[config.mk]
export PLATFORM = asap7
export DESIGN_NAME = add_pipe_arbiter_flat
export DESIGN_NICKNAME = d
export VERILOG_FILES = /design/src/rtl/add_arb_pkg.sv /design/src/rtl/add_pipe_arbiter_if.sv /design/src/rtl/add_arb_rr_pick.sv /design/src/rtl/add_pipe_arbiter.sv /design/src/flat_wrapper.sv
export SDC_FILE = /design/constraint.sdc
export NUM_CORES = 1
export LEC_CHECK = 0
export ABC_AREA = 1
export BUFFER_PORTS_ARGS = -buffer_cell BUFx2_ASAP7_75t_R
export CORE_MARGIN = 0.75
export CORE_UTILIZATION = 54
export CORNER = TC
export CTS_CLUSTER_DIAMETER = 50
export DETAILED_ROUTE_END_ITERATION = 10
export PLACE_DENSITY_LB_ADDON = 0.15
export SYNTH_ARGS = -nofsm -noshare
export SYNTH_HDL_FRONTEND = slang
export SYNTH_SLANG_ARGS = --single-unit
[constraint.sdc]
# times in ps, capacitances in fF
create_clock -name clki -period 480 [get_ports clki]
set_clock_uncertainty 10 [all_clocks]
set_input_delay 24 -clock clki [delete_from_list [all_inputs] [get_ports clki]]
set_output_delay 24 -clock clki [all_outputs]
set_load 2 [all_outputs]
[src/rtl/add_arb_pkg.sv]
// Shared types and sizing helpers for the add_pipe_arbiter block.
// Holds the controller state encoding and the tag/counter width function.
package add_arb_pkg;

    localparam int ARB_WIDTH = 8;

    typedef enum logic [1:0] {
        IDLE  = 2'd0,
        RUN   = 2'd1,
        DRAIN = 2'd2
    } arb_state_e;

    // Bits needed to index n items; never narrower than one bit.
    function automatic int arb_tag_w(input int n);
        return (n > 2) ? $clog2(n) : 1;
    endfunction

endpackage

[src/rtl/add_pipe_arbiter_if.sv]
// Requester, shared-adder and response signals of add_pipe_arbiter.
// slave is the arbiter's view; master is the surrounding logic's view.
interface add_pipe_arbiter_if
    import add_arb_pkg::*;
#(
    parameter int NREQ  = 4,
    parameter int WIDTH = ARB_WIDTH
);

    logic [NREQ-1:0]       req_valid;
    logic [NREQ-1:0]       req_ready;
    logic [NREQ*WIDTH-1:0] req_a;
    logic [NREQ*WIDTH-1:0] req_b;
    logic                  op_valid;
    logic [WIDTH-1:0]      op_a;
    logic [WIDTH-1:0]      op_b;
    logic [WIDTH:0]        res_sum;
    logic [NREQ-1:0]       rsp_valid;
    logic [WIDTH:0]        rsp_sum;

    modport slave (
        input  req_valid,
        input  req_a,
        input  req_b,
        input  res_sum,
        output req_ready,
        output op_valid,
        output op_a,
        output op_b,
        output rsp_valid,
        output rsp_sum
    );

    modport master (
        output req_valid,
        output req_a,
        output req_b,
        output res_sum,
        input  req_ready,
        input  op_valid,
        input  op_a,
        input  op_b,
        input  rsp_valid,
        input  rsp_sum
    );

endinterface

[src/rtl/add_arb_rr_pick.sv]
// Combinational round-robin picker: first eligible requester at or after
// i_ptr (wrapping), returned as one-hot, as an index and as an any flag.
module add_arb_rr_pick #(
    parameter int NREQ  = 4,
    parameter int TAG_W = 2
) (
    input  logic [NREQ-1:0]  i_eligible,
    input  logic [TAG_W-1:0] i_ptr,
    output logic [NREQ-1:0]  o_grant,
    output logic [TAG_W-1:0] o_idx,
    output logic             o_any
);

    int              w_cand;
    logic [NREQ-1:0] w_mask;

    // Walk ptr, ptr+1, ... mod NREQ and latch the first eligible slot.
    always_comb begin
        o_grant = '0;
        o_idx   = '0;
        o_any   = 1'b0;
        w_cand  = 0;
        w_mask  = '0;
        for (int k = 0; k < NREQ; k++) begin
            w_cand = int'(i_ptr) + k;
            w_cand = (w_cand >= NREQ) ? (w_cand - NREQ) : w_cand;
            w_mask = {{(NREQ-1){1'b0}}, 1'b1} << w_cand;
            if (!o_any && ((i_eligible & w_mask) != '0)) begin
                o_grant = w_mask;
                o_idx   = TAG_W'(w_cand);
                o_any   = 1'b1;
            end else begin
                o_any   = o_any;
            end
        end
    end

endmodule

[src/rtl/add_pipe_arbiter.sv]
// Shares one fixed-latency registered adder among NREQ requesters: round-robin
// grant, one launch per cycle, tag pipeline routing each sum back to its owner.
module add_pipe_arbiter
    import add_arb_pkg::*;
#(
    parameter int NREQ  = 4,
    parameter int WIDTH = ARB_WIDTH,
    parameter int LAT   = 3
) (
    input  logic              clki,
    input  logic              rst,
    input  logic              i_en,
    output logic              o_idle,
    add_pipe_arbiter_if.slave bus
);

    localparam int TAG_W = arb_tag_w(NREQ);
    localparam int CNT_W = arb_tag_w(NREQ + 1);

    arb_state_e                 r_state;
    arb_state_e                 w_state_nx;
    logic [TAG_W-1:0]           r_ptr;
    logic [NREQ-1:0]            r_busy;
    logic [CNT_W-1:0]           r_inflight;
    logic [CNT_W-1:0]           w_inflight_nx;
    logic                       r_idle;

    logic                       r_op_valid;
    logic [WIDTH-1:0]           r_op_a;
    logic [WIDTH-1:0]           r_op_b;
    logic [TAG_W-1:0]           r_op_tag;

    logic [LAT-1:0]             r_tp_vld;
    logic [LAT-1:0][TAG_W-1:0]  r_tp_tag;

    logic [NREQ-1:0]            r_rsp_valid;
    logic [WIDTH:0]             r_rsp_sum;

    logic [NREQ-1:0]            w_eligible;
    logic [NREQ-1:0]            w_gnt_oh;
    logic [TAG_W-1:0]           w_gnt_idx;
    logic                       w_gnt_any;
    logic                       w_run;
    logic                       w_hs;
    logic [TAG_W-1:0]           w_ptr_nx;
    logic                       w_ret_vld;
    logic [TAG_W-1:0]           w_ret_tag;
    logic [NREQ-1:0]            w_ret_oh;
    logic [WIDTH-1:0]           w_sel_a;
    logic [WIDTH-1:0]           w_sel_b;

    // A requester with an op still in the adder cannot be granted again.
    assign w_eligible = bus.req_valid & ~r_busy;

    add_arb_rr_pick #(
        .NREQ  (NREQ),
        .TAG_W (TAG_W)
    ) u_pick (
        .i_eligible (w_eligible),
        .i_ptr      (r_ptr),
        .o_grant    (w_gnt_oh),
        .o_idx      (w_gnt_idx),
        .o_any      (w_gnt_any)
    );

    assign w_run         = (r_state == RUN);
    assign w_hs          = w_gnt_any & w_run;
    assign bus.req_ready = w_run ? w_gnt_oh : '0;
    assign w_ptr_nx      = (w_gnt_idx == TAG_W'(NREQ - 1)) ? '0 : (w_gnt_idx + TAG_W'(1));

    assign w_ret_vld = r_tp_vld[LAT-1];
    assign w_ret_tag = r_tp_tag[LAT-1];

    // Decode the tag leaving the pipe into a one-hot response/busy-clear vector.
    always_comb begin
        w_ret_oh = '0;
        for (int i = 0; i < NREQ; i++) begin
            w_ret_oh[i] = w_ret_vld & (w_ret_tag == TAG_W'(i));
        end
    end

    // Operand mux driven by the one-hot grant.
    always_comb begin
        w_sel_a = '0;
        w_sel_b = '0;
        for (int i = 0; i < NREQ; i++) begin
            w_sel_a = w_sel_a | (bus.req_a[i*WIDTH +: WIDTH] & {WIDTH{w_gnt_oh[i]}});
            w_sel_b = w_sel_b | (bus.req_b[i*WIDTH +: WIDTH] & {WIDTH{w_gnt_oh[i]}});
        end
    end

    // In-flight count: launch adds one, response removes one.
    always_comb begin
        case ({w_hs, w_ret_vld})
            2'b10:   w_inflight_nx = r_inflight + CNT_W'(1);
            2'b01:   w_inflight_nx = r_inflight - CNT_W'(1);
            default: w_inflight_nx = r_inflight;
        endcase
    end

    // Enable/drain controller; a grant in the cycle en falls still counts as in flight.
    always_comb begin
        w_state_nx = r_state;
        case (r_state)
            IDLE: begin
                if (i_en) w_state_nx = RUN;
                else      w_state_nx = IDLE;
            end
            RUN: begin
                if (i_en)                               w_state_nx = RUN;
                else if ((r_inflight != '0) || w_hs)    w_state_nx = DRAIN;
                else                                    w_state_nx = IDLE;
            end
            DRAIN: begin
                if (i_en)                    w_state_nx = RUN;
                else if (r_inflight == '0)   w_state_nx = IDLE;
                else                         w_state_nx = DRAIN;
            end
            default: w_state_nx = IDLE;
        endcase
    end

    // Controller state register.
    always_ff @(posedge clki or posedge rst) begin
        if (rst) begin
            r_state <= IDLE;
        end else begin
            r_state <= w_state_nx;
        end
    end

    // Pointer, busy flags, in-flight count and registered idle flag.
    always_ff @(posedge clki or posedge rst) begin
        if (rst) begin
            r_ptr      <= '0;
            r_busy     <= '0;
            r_inflight <= '0;
            r_idle     <= 1'b1;
        end else begin
            r_busy     <= (r_busy & ~w_ret_oh) | (w_hs ? w_gnt_oh : '0);
            r_inflight <= w_inflight_nx;
            r_idle     <= (w_state_nx == IDLE) && (w_inflight_nx == '0);
            if (w_hs) begin
                r_ptr <= w_ptr_nx;
            end else begin
                r_ptr <= r_ptr;
            end
        end
    end

    // Launch register: operands hold their last value when nothing is launched.
    always_ff @(posedge clki or posedge rst) begin
        if (rst) begin
            r_op_valid <= 1'b0;
            r_op_a     <= '0;
            r_op_b     <= '0;
            r_op_tag   <= '0;
        end else begin
            r_op_valid <= w_hs;
            if (w_hs) begin
                r_op_a   <= w_sel_a;
                r_op_b   <= w_sel_b;
                r_op_tag <= w_gnt_idx;
            end else begin
                r_op_a   <= r_op_a;
                r_op_b   <= r_op_b;
                r_op_tag <= r_op_tag;
            end
        end
    end

    // Tag pipe runs in lockstep with the adder; its last stage lines up with res_sum.
    always_ff @(posedge clki or posedge rst) begin
        if (rst) begin
            r_tp_vld <= '0;
            r_tp_tag <= '0;
        end else begin
            r_tp_vld[0] <= r_op_valid;
            r_tp_tag[0] <= r_op_tag;
            for (int s = 1; s < LAT; s++) begin
                r_tp_vld[s] <= r_tp_vld[s-1];
                r_tp_tag[s] <= r_tp_tag[s-1];
            end
        end
    end

    // Response register: capture the adder result only for a live tag.
    always_ff @(posedge clki or posedge rst) begin
        if (rst) begin
            r_rsp_valid <= '0;
            r_rsp_sum   <= '0;
        end else begin
            r_rsp_valid <= w_ret_oh;
            if (w_ret_vld) begin
                r_rsp_sum <= bus.res_sum;
            end else begin
                r_rsp_sum <= r_rsp_sum;
            end
        end
    end

    assign bus.op_valid  = r_op_valid;
    assign bus.op_a      = r_op_a;
    assign bus.op_b      = r_op_b;
    assign bus.rsp_valid = r_rsp_valid;
    assign bus.rsp_sum   = r_rsp_sum;
    assign o_idle        = r_idle;

endmodule

[src/flat_wrapper.sv]
// flat-port wrapper written by rule: the top's interface ports become plain ports
module add_pipe_arbiter_flat import add_arb_pkg::*;
#(
    parameter int NREQ  = 4,
    parameter int WIDTH = ARB_WIDTH,
    parameter int LAT   = 3
)
  (clki, rst, i_en, o_idle, bus_req_valid, bus_req_a, bus_req_b, bus_res_sum, bus_req_ready, bus_op_valid, bus_op_a, bus_op_b, bus_rsp_valid, bus_rsp_sum);
  add_pipe_arbiter_if #(.NREQ(NREQ), .WIDTH(WIDTH)) bus_i ();
  input  logic clki;
  input  logic rst;
  input  logic i_en;
  output logic o_idle;
  input wire logic [$bits(bus_i.req_valid)-1:0] bus_req_valid;
  input wire logic [$bits(bus_i.req_a)-1:0] bus_req_a;
  input wire logic [$bits(bus_i.req_b)-1:0] bus_req_b;
  input wire logic [$bits(bus_i.res_sum)-1:0] bus_res_sum;
  output wire logic [$bits(bus_i.req_ready)-1:0] bus_req_ready;
  output wire logic [$bits(bus_i.op_valid)-1:0] bus_op_valid;
  output wire logic [$bits(bus_i.op_a)-1:0] bus_op_a;
  output wire logic [$bits(bus_i.op_b)-1:0] bus_op_b;
  output wire logic [$bits(bus_i.rsp_valid)-1:0] bus_rsp_valid;
  output wire logic [$bits(bus_i.rsp_sum)-1:0] bus_rsp_sum;
  assign bus_i.req_valid = bus_req_valid;
  assign bus_i.req_a = bus_req_a;
  assign bus_i.req_b = bus_req_b;
  assign bus_i.res_sum = bus_res_sum;
  assign bus_req_ready = bus_i.req_ready;
  assign bus_op_valid = bus_i.op_valid;
  assign bus_op_a = bus_i.op_a;
  assign bus_op_b = bus_i.op_b;
  assign bus_rsp_valid = bus_i.rsp_valid;
  assign bus_rsp_sum = bus_i.rsp_sum;
  add_pipe_arbiter #(.NREQ(NREQ), .WIDTH(WIDTH), .LAT(LAT)) u_core (.clki(clki), .rst(rst), .i_en(i_en), .o_idle(o_idle), .bus(bus_i));
endmodule
[asap7_excerpts/config.mk]
# Excerpt of asap7/config.mk
# A value set with ?= is a default, which the design's own settings replace.
export DONT_USE_CELLS          = *x1p*_ASAP7* *xp*_ASAP7*
export DONT_USE_CELLS          += SDF* ICG*
export PLACE_DENSITY ?= 0.60
export MIN_ROUTING_LAYER       ?= M2
export MIN_CLK_ROUTING_LAYER   ?= M4
export MAX_ROUTING_LAYER       ?= M7
[asap7_excerpts/tech.lef]
# Excerpt of asap7/lef/asap7_tech_1x_201209.lef
LAYER M1
  TYPE ROUTING ;
  DIRECTION VERTICAL ;
  PITCH 0.036 ;
  WIDTH 0.018 ;
END M1
LAYER M2
  TYPE ROUTING ;
  DIRECTION HORIZONTAL ;
  WIDTH 0.018 ;
  PITCH 0.045 0.036 ;
END M2
LAYER M3
  TYPE ROUTING ;
  DIRECTION VERTICAL ;
  PITCH 0.036 ;
  WIDTH 0.018 ;
END M3
LAYER M4
  TYPE ROUTING ;
  DIRECTION HORIZONTAL ;
  PITCH 0.048 ;
  WIDTH 0.024 ;
END M4
LAYER M5
  TYPE ROUTING ;
  DIRECTION VERTICAL ;
  PITCH 0.048 ;
  WIDTH 0.024 ;
END M5
LAYER M6
  TYPE ROUTING ;
  DIRECTION HORIZONTAL ;
  PITCH 0.064 ;
  WIDTH 0.032 ;
END M6
LAYER M7
  TYPE ROUTING ;
  DIRECTION VERTICAL ;
  PITCH 0.064 ;
  WIDTH 0.032 ;
  TYPE ROUTING ;
  DIRECTION VERTICAL ;
END M7
# Excerpt of asap7/lef/asap7sc7p5t_28_R_1x_220121a.lef
SITE asap7sc7p5t
  CLASS CORE ;
  SIZE 0.054 BY 0.270 ;
END asap7sc7p5t
[asap7_excerpts/setRC.tcl]
# Excerpt of asap7/setRC.tcl
# kohm/um and fF/um, for estimates until the routed wires are extracted.
set_layer_rc -layer M2 -resistance 4.62311E-02 -capacitance 1.84542E-01
set_layer_rc -layer M3 -resistance 3.63251E-02 -capacitance 1.53955E-01
set_layer_rc -layer M4 -resistance 2.03083E-02 -capacitance 1.89434E-01
set_layer_rc -layer M5 -resistance 1.93005E-02 -capacitance 1.71593E-01
set_layer_rc -layer M6 -resistance 1.18619E-02 -capacitance 1.76146E-01
set_layer_rc -layer M7 -resistance 1.25311E-02 -capacitance 1.47030E-01
set_wire_rc -signal -resistance 3.23151E-02 -capacitance 1.73323E-01
set_wire_rc -clock -resistance 5.13971E-02 -capacitance 1.44549E-01
[asap7_excerpts/cells.lib]
/* An excerpt, not the whole library; the values are those that the flow read. It holds, for a
   selection of cell families, the type with the most total area after synthesis (run 1). Some cells
   of the worst setup path after synthesis (run 1) are included. Delay tables are given for some
   arcs of that path, cut to the rows and columns near its slews and loads. Where several tables fit
   an arc's edges, the slowest sets its delay; tables that set no delay on this path are left out.
   All files have the units and conditions of the first. Other cells, attributes and tables are
   omitted. */
/* asap7/lib/NLDM/asap7sc7p5t_AO_RVT_TT_nldm_211120.lib.gz */
library (asap7sc7p5t_AO_RVT_TT_nldm_211120) {
  delay_model : table_lookup;
  capacitive_load_unit (1,ff);
  leakage_power_unit : "1pW";
  time_unit : "1ps";
  voltage_unit : "1V";
  input_threshold_pct_fall : 50;
  input_threshold_pct_rise : 50;
  nom_temperature : 25;
  nom_voltage : 0.7;
  output_threshold_pct_fall : 50;
  output_threshold_pct_rise : 50;
  slew_lower_threshold_pct_fall : 10;
  slew_lower_threshold_pct_rise : 10;
  slew_upper_threshold_pct_fall : 90;
  slew_upper_threshold_pct_rise : 90;
  operating_conditions (PVT_0P7V_25C) {
    process : 1;
    temperature : 25;
    voltage : 0.7;
  }
  cell (AOI21x1_ASAP7_75t_R) {
    area : 0.11664;
    leakage_power () {
      value : 126.959;
    }
    pin (Y) {
      direction : output;
      function : "(!A1 * !B) + (!A2 * !B)";
    }
    pin (A1) {
      direction : input;
      capacitance : 1.11252;
    }
    pin (A2) {
      direction : input;
      capacitance : 0.963289;
    }
    pin (B) {
      direction : input;
      capacitance : 1.13437;
    }
  }
}
/* asap7/lib/NLDM/asap7sc7p5t_INVBUF_RVT_TT_nldm_220122.lib.gz */
library (asap7sc7p5t_INVBUF_RVT_TT_nldm_211120) {
  lu_table_template (delay_template_7x7_x1) {
    variable_1 : input_net_transition;
    variable_2 : total_output_net_capacitance;
  }
  cell (BUFx12f_ASAP7_75t_R) {
    area : 0.26244;
    pin (Y) {
      direction : output;
      function : "A";
      timing () {
        related_pin : "A";
        timing_sense : positive_unate;
        timing_type : combinational;
        cell_rise (delay_template_7x7_x1) {
          index_1 ("40, 80, 160");
          index_2 ("5.76, 11.52");
          values ( \
            "25.062, 27.7024", \
            "31.7529, 34.5034", \
            "40.5799, 43.5814" \
          );
        }
      }
    }
    pin (A) {
      direction : input;
      capacitance : 2.34288;
    }
  }
  cell (INVx3_ASAP7_75t_R) {
    area : 0.0729;
    pin (Y) {
      direction : output;
      function : "!A";
      timing () {
        related_pin : "A";
        timing_sense : negative_unate;
        timing_type : combinational;
        cell_fall (delay_template_7x7_x1) {
          index_1 ("20, 40, 80");
          index_2 ("1.44, 2.88, 5.76, 11.52");
          values ( \
            "8.38607, 10.9878, 14.9703, 21.4408", \
            "10.9016, 14.5221, 19.9901, 28.1584", \
            "14.0775, 19.1248, 26.7309, 38.0251" \
          );
        }
      }
    }
    pin (A) {
      direction : input;
      capacitance : 1.76686;
    }
  }
}
/* asap7/lib/NLDM/asap7sc7p5t_OA_RVT_TT_nldm_211120.lib.gz */
library (asap7sc7p5t_OA_RVT_TT_nldm_211120) {
  cell (OAI21x1_ASAP7_75t_R) {
    area : 0.11664;
    leakage_power () {
      value : 140.085;
    }
    pin (Y) {
      direction : output;
      function : "(!A1 * !A2) + (!B)";
    }
    pin (A1) {
      direction : input;
      capacitance : 1.1124;
    }
    pin (A2) {
      direction : input;
      capacitance : 0.952497;
    }
    pin (B) {
      direction : input;
      capacitance : 1.25069;
    }
  }
}
/* asap7/lib/NLDM/asap7sc7p5t_SEQ_RVT_TT_nldm_220123.lib */
library (asap7sc7p5t_SEQ_RVT_TT_nldm_220123) {
  lu_table_template (delay_template_7x7) {
    variable_1 : input_net_transition;
    variable_2 : total_output_net_capacitance;
  }
  cell (DFFASRHQNx1_ASAP7_75t_R) {
    area : 0.37908;
    leakage_power () {
      value : 288.555;
    }
    pin (QN) {
      direction : output;
      function : "IQN";
      timing () {
        related_pin : "CLK";
        timing_sense : non_unate;
        timing_type : rising_edge;
        cell_fall (delay_template_7x7) {
          index_1 ("5, 10, 20");
          index_2 ("1.44, 2.88, 5.76");
          values ( \
            "58.133, 67.2161, 80.6453", \
            "59.8579, 68.9454, 82.3745", \
            "63.2169, 72.3062, 85.7377" \
          );
        }
      }
    }
    pin (CLK) {
      direction : input;
      capacitance : 0.462899;
    }
    pin (D) {
      direction : input;
      capacitance : 0.561679;
    }
    pin (RESETN) {
      direction : input;
      capacitance : 0.73979;
    }
    pin (SETN) {
      direction : input;
      capacitance : 1.07945;
    }
    ff (IQN,IQNN) {
      clear : "!SETN";
      clocked_on : "CLK";
      next_state : "!D";
      preset : "!RESETN";
    }
  }
}
/* asap7/lib/NLDM/asap7sc7p5t_SIMPLE_RVT_TT_nldm_211120.lib.gz */
library (asap7sc7p5t_SIMPLE_RVT_TT_nldm_211120) {
  lu_table_template (delay_template_7x7_x1) {
    variable_1 : input_net_transition;
    variable_2 : total_output_net_capacitance;
  }
  cell (AND2x2_ASAP7_75t_R) {
    area : 0.08748;
    pin (Y) {
      direction : output;
      function : "(A * B)";
      timing () {
        related_pin : "B";
        timing_sense : positive_unate;
        timing_type : combinational;
        cell_rise (delay_template_7x7_x1) {
          index_1 ("10, 20");
          index_2 ("1.44, 2.88, 5.76");
          values ( \
            "21.042, 24.6474, 30.9179", \
            "24.0901, 27.6689, 33.958" \
          );
        }
      }
    }
    pin (A) {
      direction : input;
      capacitance : 0.483326;
    }
    pin (B) {
      direction : input;
      capacitance : 0.526322;
    }
  }
  cell (NAND2x1_ASAP7_75t_R) {
    area : 0.08748;
    leakage_power () {
      value : 91.2355;
    }
    pin (Y) {
      direction : output;
      function : "(!A) + (!B)";
    }
    pin (A) {
      direction : input;
      capacitance : 0.990183;
    }
    pin (B) {
      direction : input;
      capacitance : 0.990331;
    }
  }
  cell (NAND2x2_ASAP7_75t_R) {
    area : 0.1458;
    pin (Y) {
      direction : output;
      function : "(!A) + (!B)";
      timing () {
        related_pin : "B";
        timing_sense : negative_unate;
        timing_type : combinational;
        cell_fall (delay_template_7x7_x1) {
          index_1 ("20, 40");
          index_2 ("1.44, 2.88");
          values ( \
            "10.3667, 13.2746", \
            "13.0418, 17.0663" \
          );
        }
      }
    }
    pin (A) {
      direction : input;
      capacitance : 1.92205;
    }
    pin (B) {
      direction : input;
      capacitance : 2.03952;
    }
  }
  cell (NOR2x1_ASAP7_75t_R) {
    area : 0.08748;
    leakage_power () {
      value : 82.0628;
    }
    pin (Y) {
      direction : output;
      function : "(!A * !B)";
      timing () {
        related_pin : "B";
        timing_sense : negative_unate;
        timing_type : combinational;
        cell_fall (delay_template_7x7_x1) {
          index_1 ("10, 20");
          index_2 ("1.44, 2.88, 5.76");
          values ( \
            "11.5417, 16.4448, 25.7787", \
            "14.8341, 19.867, 29.299" \
          );
        }
      }
    }
    pin (A) {
      direction : input;
      capacitance : 1.00136;
    }
    pin (B) {
      direction : input;
      capacitance : 1.01718;
    }
  }
  cell (XOR2x2_ASAP7_75t_R) {
    area : 0.16038;
    pin (Y) {
      direction : output;
      function : "(A * !B) + (!A * B)";
      timing () {
        related_pin : "A";
        timing_sense : negative_unate;
        timing_type : combinational;
        when : "B";
        cell_rise (delay_template_7x7_x1) {
          index_1 ("10, 20");
          index_2 ("1.44, 2.88, 5.76");
          values ( \
            "33.7981, 37.603, 44.1245", \
            "37.0541, 40.8184, 47.3287" \
          );
        }
      }
    }
    pin (A) {
      direction : input;
      capacitance : 0.920837;
    }
    pin (B) {
      direction : input;
      capacitance : 0.972031;
    }
  }
}
* Cells and area after synthesis (run 1), for the excerpt's cell types
Instances and area:
- DFFASRHQNx1 | number 53, area of all instances 20.091 um^2
- NOR2x1 | number 81, area of all instances 7.086 um^2
- OAI21x1 | number 42, area of all instances 4.899 um^2
- AOI21x1 | number 38, area of all instances 4.432 um^2
- NAND2x1 | number 46, area of all instances 4.024 um^2
- NAND2x2 | number 6, area of all instances 0.875 um^2
- AND2x2 | number 8, area of all instances 0.700 um^2
- BUFx12f | number 2, area of all instances 0.525 um^2
- INVx3 | number 3, area of all instances 0.219 um^2
- XOR2x2 | number 1, area of all instances 0.160 um^2
- types not in the excerpt (20) | number 146, area of all instances 12.291 um^2
- all cells | number 426, area of all instances 55.302 um^2

* Cell delays on the worst setup path before layout (run 1)
OpenSTA, ideal clock, no wires.
Start of the path: kind reg2out, clock arrival at the launching flip-flop 0.0 ps
Arc by arc:
- DFFASRHQNx1 | pins CLK to QN, edge in and out rise to fall, input slew 0.0 ps, load 2.34 fF, cell delay 62.1 ps
- BUFx12f | pins A to Y, edge in and out fall to fall, input slew 34.3 ps, load 10.88 fF, cell delay 28.0 ps
- NOR2x2 | pins B to Y, edge in and out fall to rise, input slew 12.6 ps, load 6.25 fF, cell delay 20.4 ps
- INVx3 | pins A to Y, edge in and out rise to fall, input slew 31.9 ps, load 3.71 fF, cell delay 14.5 ps
- NOR2x1 | pins B to Y, edge in and out fall to rise, input slew 15.8 ps, load 1.02 fF, cell delay 12.6 ps
- NOR2x1 | pins B to Y, edge in and out rise to fall, input slew 15.6 ps, load 2.04 fF, cell delay 15.5 ps
- NAND2x2 | pins B to Y, edge in and out fall to rise, input slew 20.2 ps, load 5.50 fF, cell delay 22.3 ps
- NAND2x2 | pins B to Y, edge in and out rise to fall, input slew 32.1 ps, load 2.58 fF, cell delay 14.8 ps
- XOR2x2 | pins A to Y, edge in and out fall to rise, input slew 17.2 ps, load 1.02 fF, cell delay 35.0 ps
- NOR2x1 | pins B to Y, edge in and out rise to fall, input slew 11.0 ps, load 1.93 fF, cell delay 13.5 ps
- NOR2x2 | pins A to Y, edge in and out fall to rise, input slew 23.1 ps, load 11.48 fF, cell delay 34.4 ps
- INVx3 | pins A to Y, edge in and out rise to fall, input slew 54.5 ps, load 2.60 fF, cell delay 15.4 ps
- NOR2x2 | pins B to Y, edge in and out fall to rise, input slew 17.3 ps, load 10.05 fF, cell delay 29.4 ps
- BUFx12f | pins A to Y, edge in and out rise to rise, input slew 48.5 ps, load 8.79 fF, cell delay 27.9 ps
- AND2x2 | pins B to Y, edge in and out rise to rise, input slew 13.0 ps, load 2.00 fF, cell delay 23.4 ps
End of the path: arrival 369.2 ps, data required time 446.0 ps, path slack 76.8 ps

==> results of run 1 <==
cell type report:
cell class / count / area share
multi-input combinational: 282 / 0.385
sequential: 53 / 0.256
timing repair buffer: 262 / 0.248
inverter: 72 / 0.0420
tie: 53 / 0.0296
tap: 74 / 0.0275
clock inverter: 3 / 0.00651
clock buffer: 5 / 0.00465
registers in the layout (all words and copies together) (netlist names):
signal and cells:
u_core.bus.rsp_sum 9, u_core.r_op_tag 2, u_core.r_ptr 2, u_core.w_ret_tag 2
u_core.bus.rsp_valid 4, u_core.r_inflight 3, u_core.o_idle 1, u_core.r_state 2
u_core.r_tp_vld 3, u_core.r_busy 4, u_core.r_tp_tag 4, u_core.bus.op_a 8
u_core.bus.op_b 8, u_core.bus.op_valid 1
power breakdown:
group	internal, W	leakage, nW	switching [W]
registers	0.000205	8.99	0.0000326
logic	0.000303	46.1	0.000427
clock network	0.0000150	0.713	0.0000476
layer usage:
layer / vias to the layer above / GRT usage / routed length [µm]
M6: 0 / 0 / 0
M5: 0 / 0.0344 / 46
M2: 2471 / 0.245 / 414
M4: 56 / 0.0385 / 125
M1: 1882 / - / -
M3: 277 / 0.259 / 646
M7: - / 0 / 0
cell usage after synthesis (all sizes together):
master / number
AO21: 12
DFFASRHQN: 53
BUF: 18
AO22: 2
AND3: 5
OAI22: 4
AO32: 1
NAND2: 52
NOR2: 85
OA21: 5
NAND3: 6
XOR2: 1
AOI22: 1
NOR3: 18
OR3: 1
OAI21: 42
AOI21: 38
OR2: 1
TIEHI: 1
AND2: 8
INV: 72
worst max-delay path, stage by stage, from the launching register on:
cell and delay, ps:
DFFASRHQNx1 65, BUFx3 35, NOR2x2 28, INVx3 17, NOR2x1 15, NOR2x1 17
NAND2x2 26, NAND2x2 17, XOR2x2 36, NOR2x1 15, NOR2x2 22, INVx3 12
NOR2x2 14, AND2x2 23, BUFx2 20
how the worst min path moves through the flow:
stage               depth (start not counted)  slack (ps)                from                  to
floorplan                                   1          19                i_en   u_core.r_state[0]
CTS                                         5         0.1                i_en   u_core.r_state[1]
global route                                6        0.09       bus_req_a[26]  u_core.bus.op_a[2]
finish                                      6         0.9       bus_req_b[29]  u_core.bus.op_b[5]
detailed placement                          1          37  u_core.r_tp_vld[1]  u_core.r_tp_vld[2]
global placement                            1          37  u_core.r_tp_tag[1]  u_core.r_tp_tag[3]
through the flow:
step / util / area (µm²) / hold WS (ps) / std cells
after global routing: 0.777 / 78.4 / 0.0916 / 804
after global placement: 0.667 / 67.2 / 36.9 / 660
after CTS: 0.773 / 78.0 / 0.145 / 801
after floorplan: - / 57.6 / 18.6 / 478
after detailed placement: 0.667 / 67.2 / 37.4 / 660
final: 0.777 / 78.4 / 0.931 / 804
cell usage in the layout (no fill, tap or decap):
master        count
DFFASRHQNx1      53
INVx1            67
TIEHIx1          53
INVx2             1
OAI22x1           4
INVx3             4
OA21x2            5
AOI22x1           1
AND3x1            5
NAND3x1           6
XOR2x2            1
NOR2x1           78
BUFx2           250
NOR2x2            7
AO22x1            2
INVx6             1
BUFx3            14
BUFx6f            1
OR3x1             1
NOR3x2            1
AO32x1            1
BUFx4f            2
NOR3x1           17
INVx4             1
AO21x1           12
OAI21x1          42
NAND2x1          46
AOI21x1          38
AND2x2            8
OR2x2             1
CKINVDCx5p33      1
NAND2x2           6
logic make-up after synthesis:
family          Yosys count  synth area share
xor+xnor                  1           0.00290
other cells               1          0.000791
compound gates          105             0.217
flops                    53             0.363
buf+inv                  90            0.0931
simple gates            176             0.323
timing repair:
| action | 4_1_cts | 5_1_grt |
|---|---|---|
| setup buffers | 3 | 2 |
| pin swaps | 1 | 1 |
| endpoints found under the hold margin | 52 | 1 |
| endpoints found under the setup margin | 4 | 18 |
| hold buffers | 130 | 1 |
| resized for setup | 1 | 4 |
==> qor.yml, run 1 <==
yosys:
  netlist_top_cells_area: "DFFASRHQNx1 36%, NOR2x1 13%, OAI21x1 8.9%"
  netlist.area_leader.share: 0.363
  ys_seq_area_frac: 0.363
  synthDistinctLibCells: 30
  syn_avg_cell_area_um2: 0.130
  yosys.area.top_type: "DFFASRHQNx1"
  netlist_area_um2: 55.3
  synth_seq_cells: 53
  postSynthCellCount: 426
  yosys_warnings: 1
critical_path:
  r2r-end: "u_core.bus.op_a[7]"
  r2r_slack_ps: 19
  startpoint_type: "flip-flop"
  endpoint_kind: "output pin"
  crit_start: "u_core.r_ptr[1]"
  path_max_fanout: 7
  cp.required_ps: 446
  crit_type: "reg -> out"
  arrival_ps: 428
  crit_path_end: "bus_req_ready[2]"
  rr_worst_depth: 16
  reg2reg_from: "u_core.r_ptr[1]"
floorplan:
  die_area_um2: 135
  start_util: 0.548
  fp.dieW_um: 11.6
  coreArea_um2: 101
  row_count: 37
  io_pins: 115
  chipHeight_um: 11.6
cells_and_area:
  multi_input_area_um2: 30.2
  drive_gt1_frac: 0.416
  antenna_cells: 0
  nNetsFinal: 809
  fill_cells: 475
  synthToLayoutAreaGrowth_pct: 41.8
  seq_area_um2: 20.1
clock_network:
  numCtsBuffers: 5
  clock_latency_ps: 63
  cts.clk_slew.worst_paths_ps: 57
  cts_root_buffer: "BUFx2"
  h-tree-depth: 2
  cts_sinks: 53
  cts_buffer_depth: 2
  cts_tree: "built"
global_route:
  grt_usage: 0.119
  overflow: 0
  grt_max_degree: 30
  grt_pass1_vias: 4927
  grt_pass1_wl_um: 2120
timing:
  maxSlewViolCount: 0
  rsz0062_at_grt: "no"
  final.min_clock_period_ps: 462
  period_share: 0.962
  maxSlewHeadroom: 0.645
  hold_viol: 0
  setup-violations-final: 0
  worst_pin_slew_ps: 114
  finalSetupTns_ps: 0
  fin_ws_ps: 18.0
  clock.fmax_mhz: 2160
job:
  drv_cap: 0
route:
  first_pass_iters: 4
  drtIter0Drc: 87
  ant_nets: 0
  wirelength_um: 1230
  vias_per_cell: 5.83
  drc_errors: 0
  routedWlPerCell_um: 1.53
  vias: 4686
pwr:
  power.density_mw_per_mm2: 13200
  power_w: 0.00103
  peakVddDrop_mv: 5.40
  power.leakage_nw: 55.8
placement:
  port_buffers: 114
  dp_hpwl_um: 882
  place_congestion: 0.589
  pre_cts_slack_ps: 2.76
status:
  status: "finished clean"
worst_hold_path:
  hold_class: "in -> reg"
Note: power is estimated with default switching activity, not from simulation.
==> run 2: changes to the inputs <==
--- a/config.mk
+++ b/config.mk
@@ -6,12 +6,12 @@
 export NUM_CORES = 1
 export LEC_CHECK = 0
 export ABC_AREA = 1
-export BUFFER_PORTS_ARGS = -buffer_cell BUFx2_ASAP7_75t_R
 export CORE_MARGIN = 0.75
-export CORE_UTILIZATION = 54
+export CORE_UTILIZATION = 64
 export CORNER = TC
 export CTS_CLUSTER_DIAMETER = 50
 export DETAILED_ROUTE_END_ITERATION = 10
+export DONT_BUFFER_PORTS = 1
 export PLACE_DENSITY_LB_ADDON = 0.15
 export SYNTH_ARGS = -nofsm -noshare
 export SYNTH_HDL_FRONTEND = slang
==> qor.yml, run 2 (synthesis results as in run 1) <==
status:
  status: "finished, violations left"  # was finished clean
  violations: "negative hold slack"
route:
  wirelength_um: 1520  # was 1230 µm
  wl_m2_um: 431  # was 414 µm
  routedWlPerCell_um: 2.09  # was 1.53 µm
  vias: 4902  # was 4686
  dr.max_layer_used: "M5"  # unchanged
  vias_per_cell: 6.76  # was 5.83
  drc_errors: 0  # unchanged
  first_pass_iters: 4  # unchanged
  drtIter0Drc: 108  # was 87
  ant_nets: 0  # unchanged
  m3WireLength_um: 782  # was 646 µm
  route.m4.wl_um: 227  # was 125 µm
clock_network:
  cts_buffer_depth: 2  # unchanged
  cts_sinks: 53  # unchanged
  cts_tree: "built"  # unchanged
  clock_latency_ps: 64  # was 63 ps
  h-tree-depth: 2  # unchanged
  cts_root_buffer: "BUFx2"  # unchanged
  numCtsBuffers: 5  # unchanged
  cts.clk_slew.worst_paths_ps: 55  # was 57 ps
critical_path:
  path_max_fanout: 17  # was 7
  arrival_ps: 523  # was 428 ps
  endpoint_kind: "flip-flop"  # was output pin
  startpoint_type: "flip-flop"  # unchanged
  cp.required_ps: 524  # was 446 ps
  crit_type: "reg -> reg"  # was reg -> out
timing:
  hold_viol: 2  # was 0
  maxSlewViolCount: 0  # unchanged
  period_share: 0.998  # was 0.962
  maxSlewHeadroom: 0.258  # was 0.645
  clock.fmax_mhz: 2090  # was 2160 MHz
  worst_pin_slew_ps: 237  # was 114 ps
  holdWs_ps: -1.63  # was 0.931 ps
  setup-violations-final: 0  # unchanged
  final.min_clock_period_ps: 479  # was 462 ps
floorplan:
  coreArea_um2: 85.3  # was 101 µm²
  chipHeight_um: 10.8  # was 11.6 µm
  row_count: 34  # was 37
  start_util: 0.649  # was 0.548
  die_area_um2: 117  # was 135 µm²
  fp.dieW_um: 10.8  # was 11.6 µm
  io_pins: 115  # unchanged
cells_and_area:
  antenna_cells: 0  # unchanged
  drive_gt1_frac: 0.353  # was 0.416
  largest_reg_flops: 9  # unchanged
  synthToLayoutAreaGrowth_pct: 32.2  # was 41.8%
  final_common_cell: "BUFx2"  # unchanged
  fin_cells: 725  # was 804
  layout_common_cells: "175 x BUFx2, 78 x NOR2x1, 67 x INVx1"  # was 250 x BUFx2, 78 x NOR2x1, 67 x INVx1
  nNetsFinal: 736  # was 809
placement:
  port_buffers: 0  # was 114
  dp_hpwl_um: 763  # was 882 µm
  dp_cells: 538  # was 660
  place_congestion: 0.621  # was 0.589
worst_hold_path:
  hold_class: "in -> async"  # was in -> reg
global_route:
  grt_usage: 0.132  # was 0.119
  overflow: 0  # unchanged
  grt_pass1_wl_um: 1930  # was 2120 µm
  grt_pass1_vias: 4141  # was 4927
  grt_max_degree: 54  # was 30
pwr:
  peakVddDrop_mv: 6.88  # was 5.40 mV
  power.leakage_nw: 52.6  # was 55.8 nW
  power.density_mw_per_mm2: 14600  # was 13200 mW/mm²
job:
  drv_cap: 0  # unchanged
run 2: changes by cell type in the layout (fill, tap and decap cells not counted), sizes merged:
cell     before  now
INV          74   75
CKINVDC       1    0
BUF         267  194
run 2: metrics by stage:
| step | setup WS (ps) | power [W] | instance area [µm²] | TNS [ps] | utilization |
|---|---|---|---|---|---|
| 3_3_place_gp | 42.6 | 0.000788 | 58.8 | 0 | 0.689 |
| 5_1_grt | -5.84 | 0.00110 | 73.1 | -18.4 | 0.857 |
| 4_1_cts | 6.91 | 0.000970 | 68.3 | 0 | 0.801 |
| 3_5_place_dp | 41.3 | 0.000795 | 58.8 | 0 | 0.689 |
| 6_report | 0.957 | 0.00107 | 73.1 | 0 | 0.857 |
| 2_1_floorplan | 76.8 | 0.000760 | 57.6 | 0 | - |
run 2: final timing paths:
kind,start,endpoint,slack [ps],depth (start not counted)
setup / recovery,u_core.r_ptr[0],u_core.bus.op_b[6],1,17
hold / removal,rst,u_core.bus.op_a[1],-2,2
setup reg to reg,u_core.r_ptr[0],u_core.bus.op_b[6],1,17
hold reg to reg,u_core.r_tp_tag[1],u_core.r_tp_tag[3],28,1
max in group asynchronous,rst,u_core.o_idle,360,2
min in group clki,bus_req_b[31],u_core.bus.op_b[7],0.3,6
run 2: worst max-delay path, cell delays in order, from the launching register on:
cell and delay, ps:
DFFASRHQNx1 78, BUFx3 34, NOR2x2 24, INVx3 16
NOR2x1 14, NOR2x1 16, NAND2x2 26, NOR3x2 28
BUFx3 25, NOR2x1 18, NOR2x2 22, BUFx4f 43
NOR3x1 22, NOR2x1 16, BUFx2 22, AOI21x1 12
BUFx2 21, BUFx2 17
run 2: area by class of cell:
| cell class | count | area, µm² |
|---|---|---|
| repair buffers | 189 | 14.5 |
| well taps | 68 | 1.98 |
| tie cells | 53 | 2.32 |
| inverters | 72 | 3.30 |
| multi-input cells | 282 | 30.3 |
| flip-flops and latches | 53 | 20.1 |
| fillers | 282 | 12.2 |
| clock inverters | 3 | 0.321 |
| clock buffers | 5 | 0.365 |
run 2: metal layers:
metal	GRT usage	vias up
M1	-	1736
M2	0.285	2564
M3	0.285	511
M4	0.0432	91
M5	0.0308	0
M6	0	0
M7	0	-
run 2: timing repair:
item,in CTS,in global routing
pin swaps,0,3
resized for setup,0,12
hold buffers,114,56
setup endpoints to repair,3,9
cloned,0,0
endpoints found under the hold margin,80,16
setup buffers,6,3
run 2: power by group:
part | internal (W) | total [W] | leakage (nW) | switching, W
clock network | 0.0000151 | 0.0000639 | 0.750 | 0.0000488
registers | 0.000205 | 0.000242 | 8.99 | 0.0000366
logic | 0.000308 | 0.000764 | 42.9 | 0.000455
total | 0.000529 | 0.00107 | 52.6 | 0.000541
==> run 3: changes to the inputs <==
--- a/config.mk
+++ b/config.mk
@@ -7,7 +7,7 @@
 export LEC_CHECK = 0
 export ABC_AREA = 1
 export CORE_MARGIN = 0.75
-export CORE_UTILIZATION = 64
+export CORE_UTILIZATION = 63
 export CORNER = TC
 export CTS_CLUSTER_DIAMETER = 50
 export DETAILED_ROUTE_END_ITERATION = 10
@@ -15,4 +15,6 @@
 export PLACE_DENSITY_LB_ADDON = 0.15
 export SYNTH_ARGS = -nofsm -noshare
 export SYNTH_HDL_FRONTEND = slang
+export SYNTH_HIERARCHICAL = 1
+export SYNTH_MINIMUM_KEEP_SIZE = 0
 export SYNTH_SLANG_ARGS = --single-unit
==> qor.yml, run 3 <==
cells_and_area:
  nNetsFinal: 580  # was 736
  antenna_cells: 0  # unchanged
  largest_reg_flops: 9  # unchanged
  final_common_cell: "BUFx2"  # unchanged
  synthToLayoutAreaGrowth_pct: 23.5  # was 32.2%
  drive_gt1_frac: 0.335  # was 0.353
  layout_common_cells: "101 x BUFx2, 62 x INVx1, 53 x DFFASRHQNx1, 53 x TIEHIx1, 35 x NOR2x1"  # was 175 x BUFx2, 78 x NOR2x1, 67 x INVx1
clock_network:
  cts_buffer_depth: 2  # unchanged
  clock_latency_ps: 61  # was 64 ps
  h-tree-depth: 2  # unchanged
  cts_tree: "built"  # unchanged
  cts.clk_slew.worst_paths_ps: 46  # was 55 ps
  cts_root_buffer: "BUFx2"  # unchanged
  cts_sinks: 53  # unchanged
  numCtsBuffers: 5  # unchanged
yosys:
  synthAdderAreaFrac: 0  # unchanged
  ys_top_cells_by_count: "64 x INVx1, 53 x DFFASRHQNx1, 35 x NOR2x1"  # was 81 x NOR2x1, 68 x INVx1, 53 x DFFASRHQNx1
  postSynthCellCount: 350  # was 426
  synthSimpleGateAreaFrac: 0.262  # was 0.323
  yosysMostFrequentCell: "INVx1"  # was NOR2x1
  netlist_area_um2: 49.0  # was 55.3 µm²
  synth_compound_area_frac: 0.226  # was 0.217
  netlist.area_leader.share: 0.410  # was 0.363
  ys_seq_area_frac: 0.410  # was 0.363
  synth_xor_area_frac: 0.00327  # was 0.00290
  netlist_top_cells_area: "DFFASRHQNx1 41%, AO22x1 8.8%, NOR2x1 6.2%"  # was DFFASRHQNx1 36%, NOR2x1 13%, OAI21x1 8.9%
  synth_ff_type: "DFFASRHQNx1"  # unchanged
  synth_comb_area_leader: "simple AND/OR/NAND/NOR gates"  # unchanged
  synth-async-reset-ratio: 1.00  # unchanged
  synth_seq_cells: 53  # unchanged
  syn_avg_cell_area_um2: 0.140  # was 0.130 µm²
  yosys.area.top_type: "DFFASRHQNx1"  # unchanged
  synthDistinctLibCells: 30  # unchanged
  yosys_warnings: 34  # was 1
pwr:
  power.leakage_nw: 39.6  # was 52.6 nW
  power.density_mw_per_mm2: 15500  # was 14600 mW/mm²
  power_w: 0.000941  # was 0.00107 W
  peakVddDrop_mv: 4.30  # was 6.88 mV
route:
  vias_per_cell: 6.61  # was 6.76
  drc_errors: 0  # unchanged
  wl_m2_um: 317  # was 431 µm
  route.m4.wl_um: 110  # was 227 µm
  drtIter0Drc: 83  # was 108
  wirelength_um: 1080  # was 1520 µm
  m3WireLength_um: 584  # was 782 µm
  routedWlPerCell_um: 1.91  # was 2.09 µm
  vias: 3734  # was 4902
  ant_nets: 0  # unchanged
  first_pass_iters: 4  # unchanged
global_route:
  overflow: 0  # unchanged
  grt_pass1_vias: 3638  # was 4141
  grt_usage: 0.123  # was 0.132
  grt_pass1_wl_um: 1690  # was 1930 µm
  grt_max_degree: 29  # was 54
timing:
  maxSlewHeadroom: 0.597  # was 0.258
  clock.fmax_mhz: 2170  # was 2090 MHz
  rsz0062_at_grt: "no"
  final.min_clock_period_ps: 462  # was 479 ps
  worst_pin_slew_ps: 129  # was 237 ps
  setup-violations-final: 0  # unchanged
  maxSlewViolCount: 0  # unchanged
  finalSetupTns_ps: 0  # unchanged
  hold_viol: 0  # was 2
  period_share: 0.962  # was 0.998
  holdWs_ps: 1.32  # was -1.63 ps
floorplan:
  start_util: 0.645  # was 0.649
  die_area_um2: 107  # was 117 µm²
  fp.dieW_um: 10.3  # was 10.8 µm
  coreArea_um2: 76.0  # was 85.3 µm²
  io_pins: 115  # unchanged
  row_count: 32  # was 34
  chipHeight_um: 10.3  # was 10.8 µm
critical_path:
  path_max_fanout: 21  # was 17
  r2r-end: "u_core/bus.op_a[5]"  # was u_core.bus.op_b[6]
  endpoint_kind: "flip-flop"  # unchanged
  arrival_ps: 495  # was 523 ps
  crit_type: "reg -> reg"  # unchanged
  crit_start: "u_core/r_ptr[0]"  # was u_core.r_ptr[0]
  cp.required_ps: 514  # was 524 ps
  crit_path_end: "u_core/bus.op_a[5]"  # was u_core.bus.op_b[6]
  reg2reg_from: "u_core/r_ptr[0]"  # was u_core.r_ptr[0]
  rr_worst_depth: 13  # was 17
  r2r_slack_ps: 18  # was 1 ps
  startpoint_type: "flip-flop"  # unchanged
status:
  status: "finished clean"  # was finished, violations left
job:
  drv_cap: 0  # unchanged
placement:
  place_congestion: 0.573  # was 0.621
  port_buffers: 0  # unchanged
  dp_hpwl_um: 694  # was 763 µm
worst_hold_path:
  hold_class: "in -> reg"  # was in -> async
==> run 3: cell count changes in the layout (fill, tap and decap cells not counted), sizes merged, moves of 5 or more <==
cell	previous run	this run
AO22	2	33
AOI21	38	8
AND3	5	12
OAI21	42	12
NOR2	85	39
NAND2	52	27
NOR3	18	7
BUF	194	112
NAND3	6	16
AO21	12	32
OA21	5	16
INV	75	70
==> run 3: worst min-delay path by stage <==
stage,start,to,cells after the start
finish,i_en,u_core/o_idle,5
global route,i_en,u_core/r_state[1],5
CTS,bus_res_sum[2],u_core/bus.rsp_sum[2],4
detailed placement,i_en,u_core/r_state[0],1
global placement,i_en,u_core/r_state[0],1
floorplan,i_en,u_core/r_state[0],1
==> run 3: per-layer routing <==
| metal | track usage | part of all wire |
|---|---|---|
| M6 | 0 | 0 |
| M4 | 0.0375 | 0.10 |
| M3 | 0.281 | 0.54 |
| M5 | 0.0434 | 0.061 |
| M7 | 0 | 0 |
| M2 | 0.232 | 0.29 |
==> run 3: metrics by stage <==
stage | instance area [µm²] | util | std cells | setup WS (ps)
detailed placement | 52.3 | 0.687 | 459 | 29.1
floorplan | 51.3 | - | 402 | 73.2
global placement | 52.3 | 0.687 | 459 | 38.5
CTS | 60.2 | 0.792 | 562 | 1.01
global route | 60.6 | 0.796 | 565 | 1.02
finish | 60.6 | 0.796 | 565 | 18.3
==> run 3: cell families (layout without fill, tap and decap cells) <==
kind of cell              count (synthesis)  after routing
other                                     1             53
DFF                                      53             53
AOI/OAI and AO/OA                       101            101
buffers and inverters                    83            182
xor gates and xnor gates                  1              1
and+or+nand+nor                         111            111
==> run 3: layout make-up <==
type                       instances  area [µm²]
clock inverter                     1       0.102
clock buffer                       7       0.744
fill                             325        15.5
inverter                          69        3.28
tap                               64        1.87
timing repair buffer             105        7.81
multi-input combinational        213        24.3
tie                               53        2.32
sequential                        53        20.1
==> run 3: power breakdown <==
part	internal (W)	switching (W)	leakage, nW
clock	0.0000278	0.0000421	1.01
combinational	0.000262	0.000368	29.7
sequential	0.000203	0.0000374	8.85
==> run 3: timing repair <==
item / CTS / global route
cloned: 0 / 0
hold endpoints to repair: 56 / 1
setup buffers: 0 / 2
pin swaps: 0 / 1
setup endpoints to repair: 3 / 19
gates resized for setup: 3 / 3
hold buffers: 95 / 1
==> run 3: worst max-delay path: stages, from the launching register on <==
cell and delay [ps]:
DFFASRHQNx1 73, INVx1 27, BUFx3 38, NAND3x1 24, NAND2x2 18, NOR2x2 21
NAND2x2 35, OR3x1 45, INVx1 26, NOR2x1 20, BUFx3 38, OA21x2 31
BUFx2 18, AO21x1 15
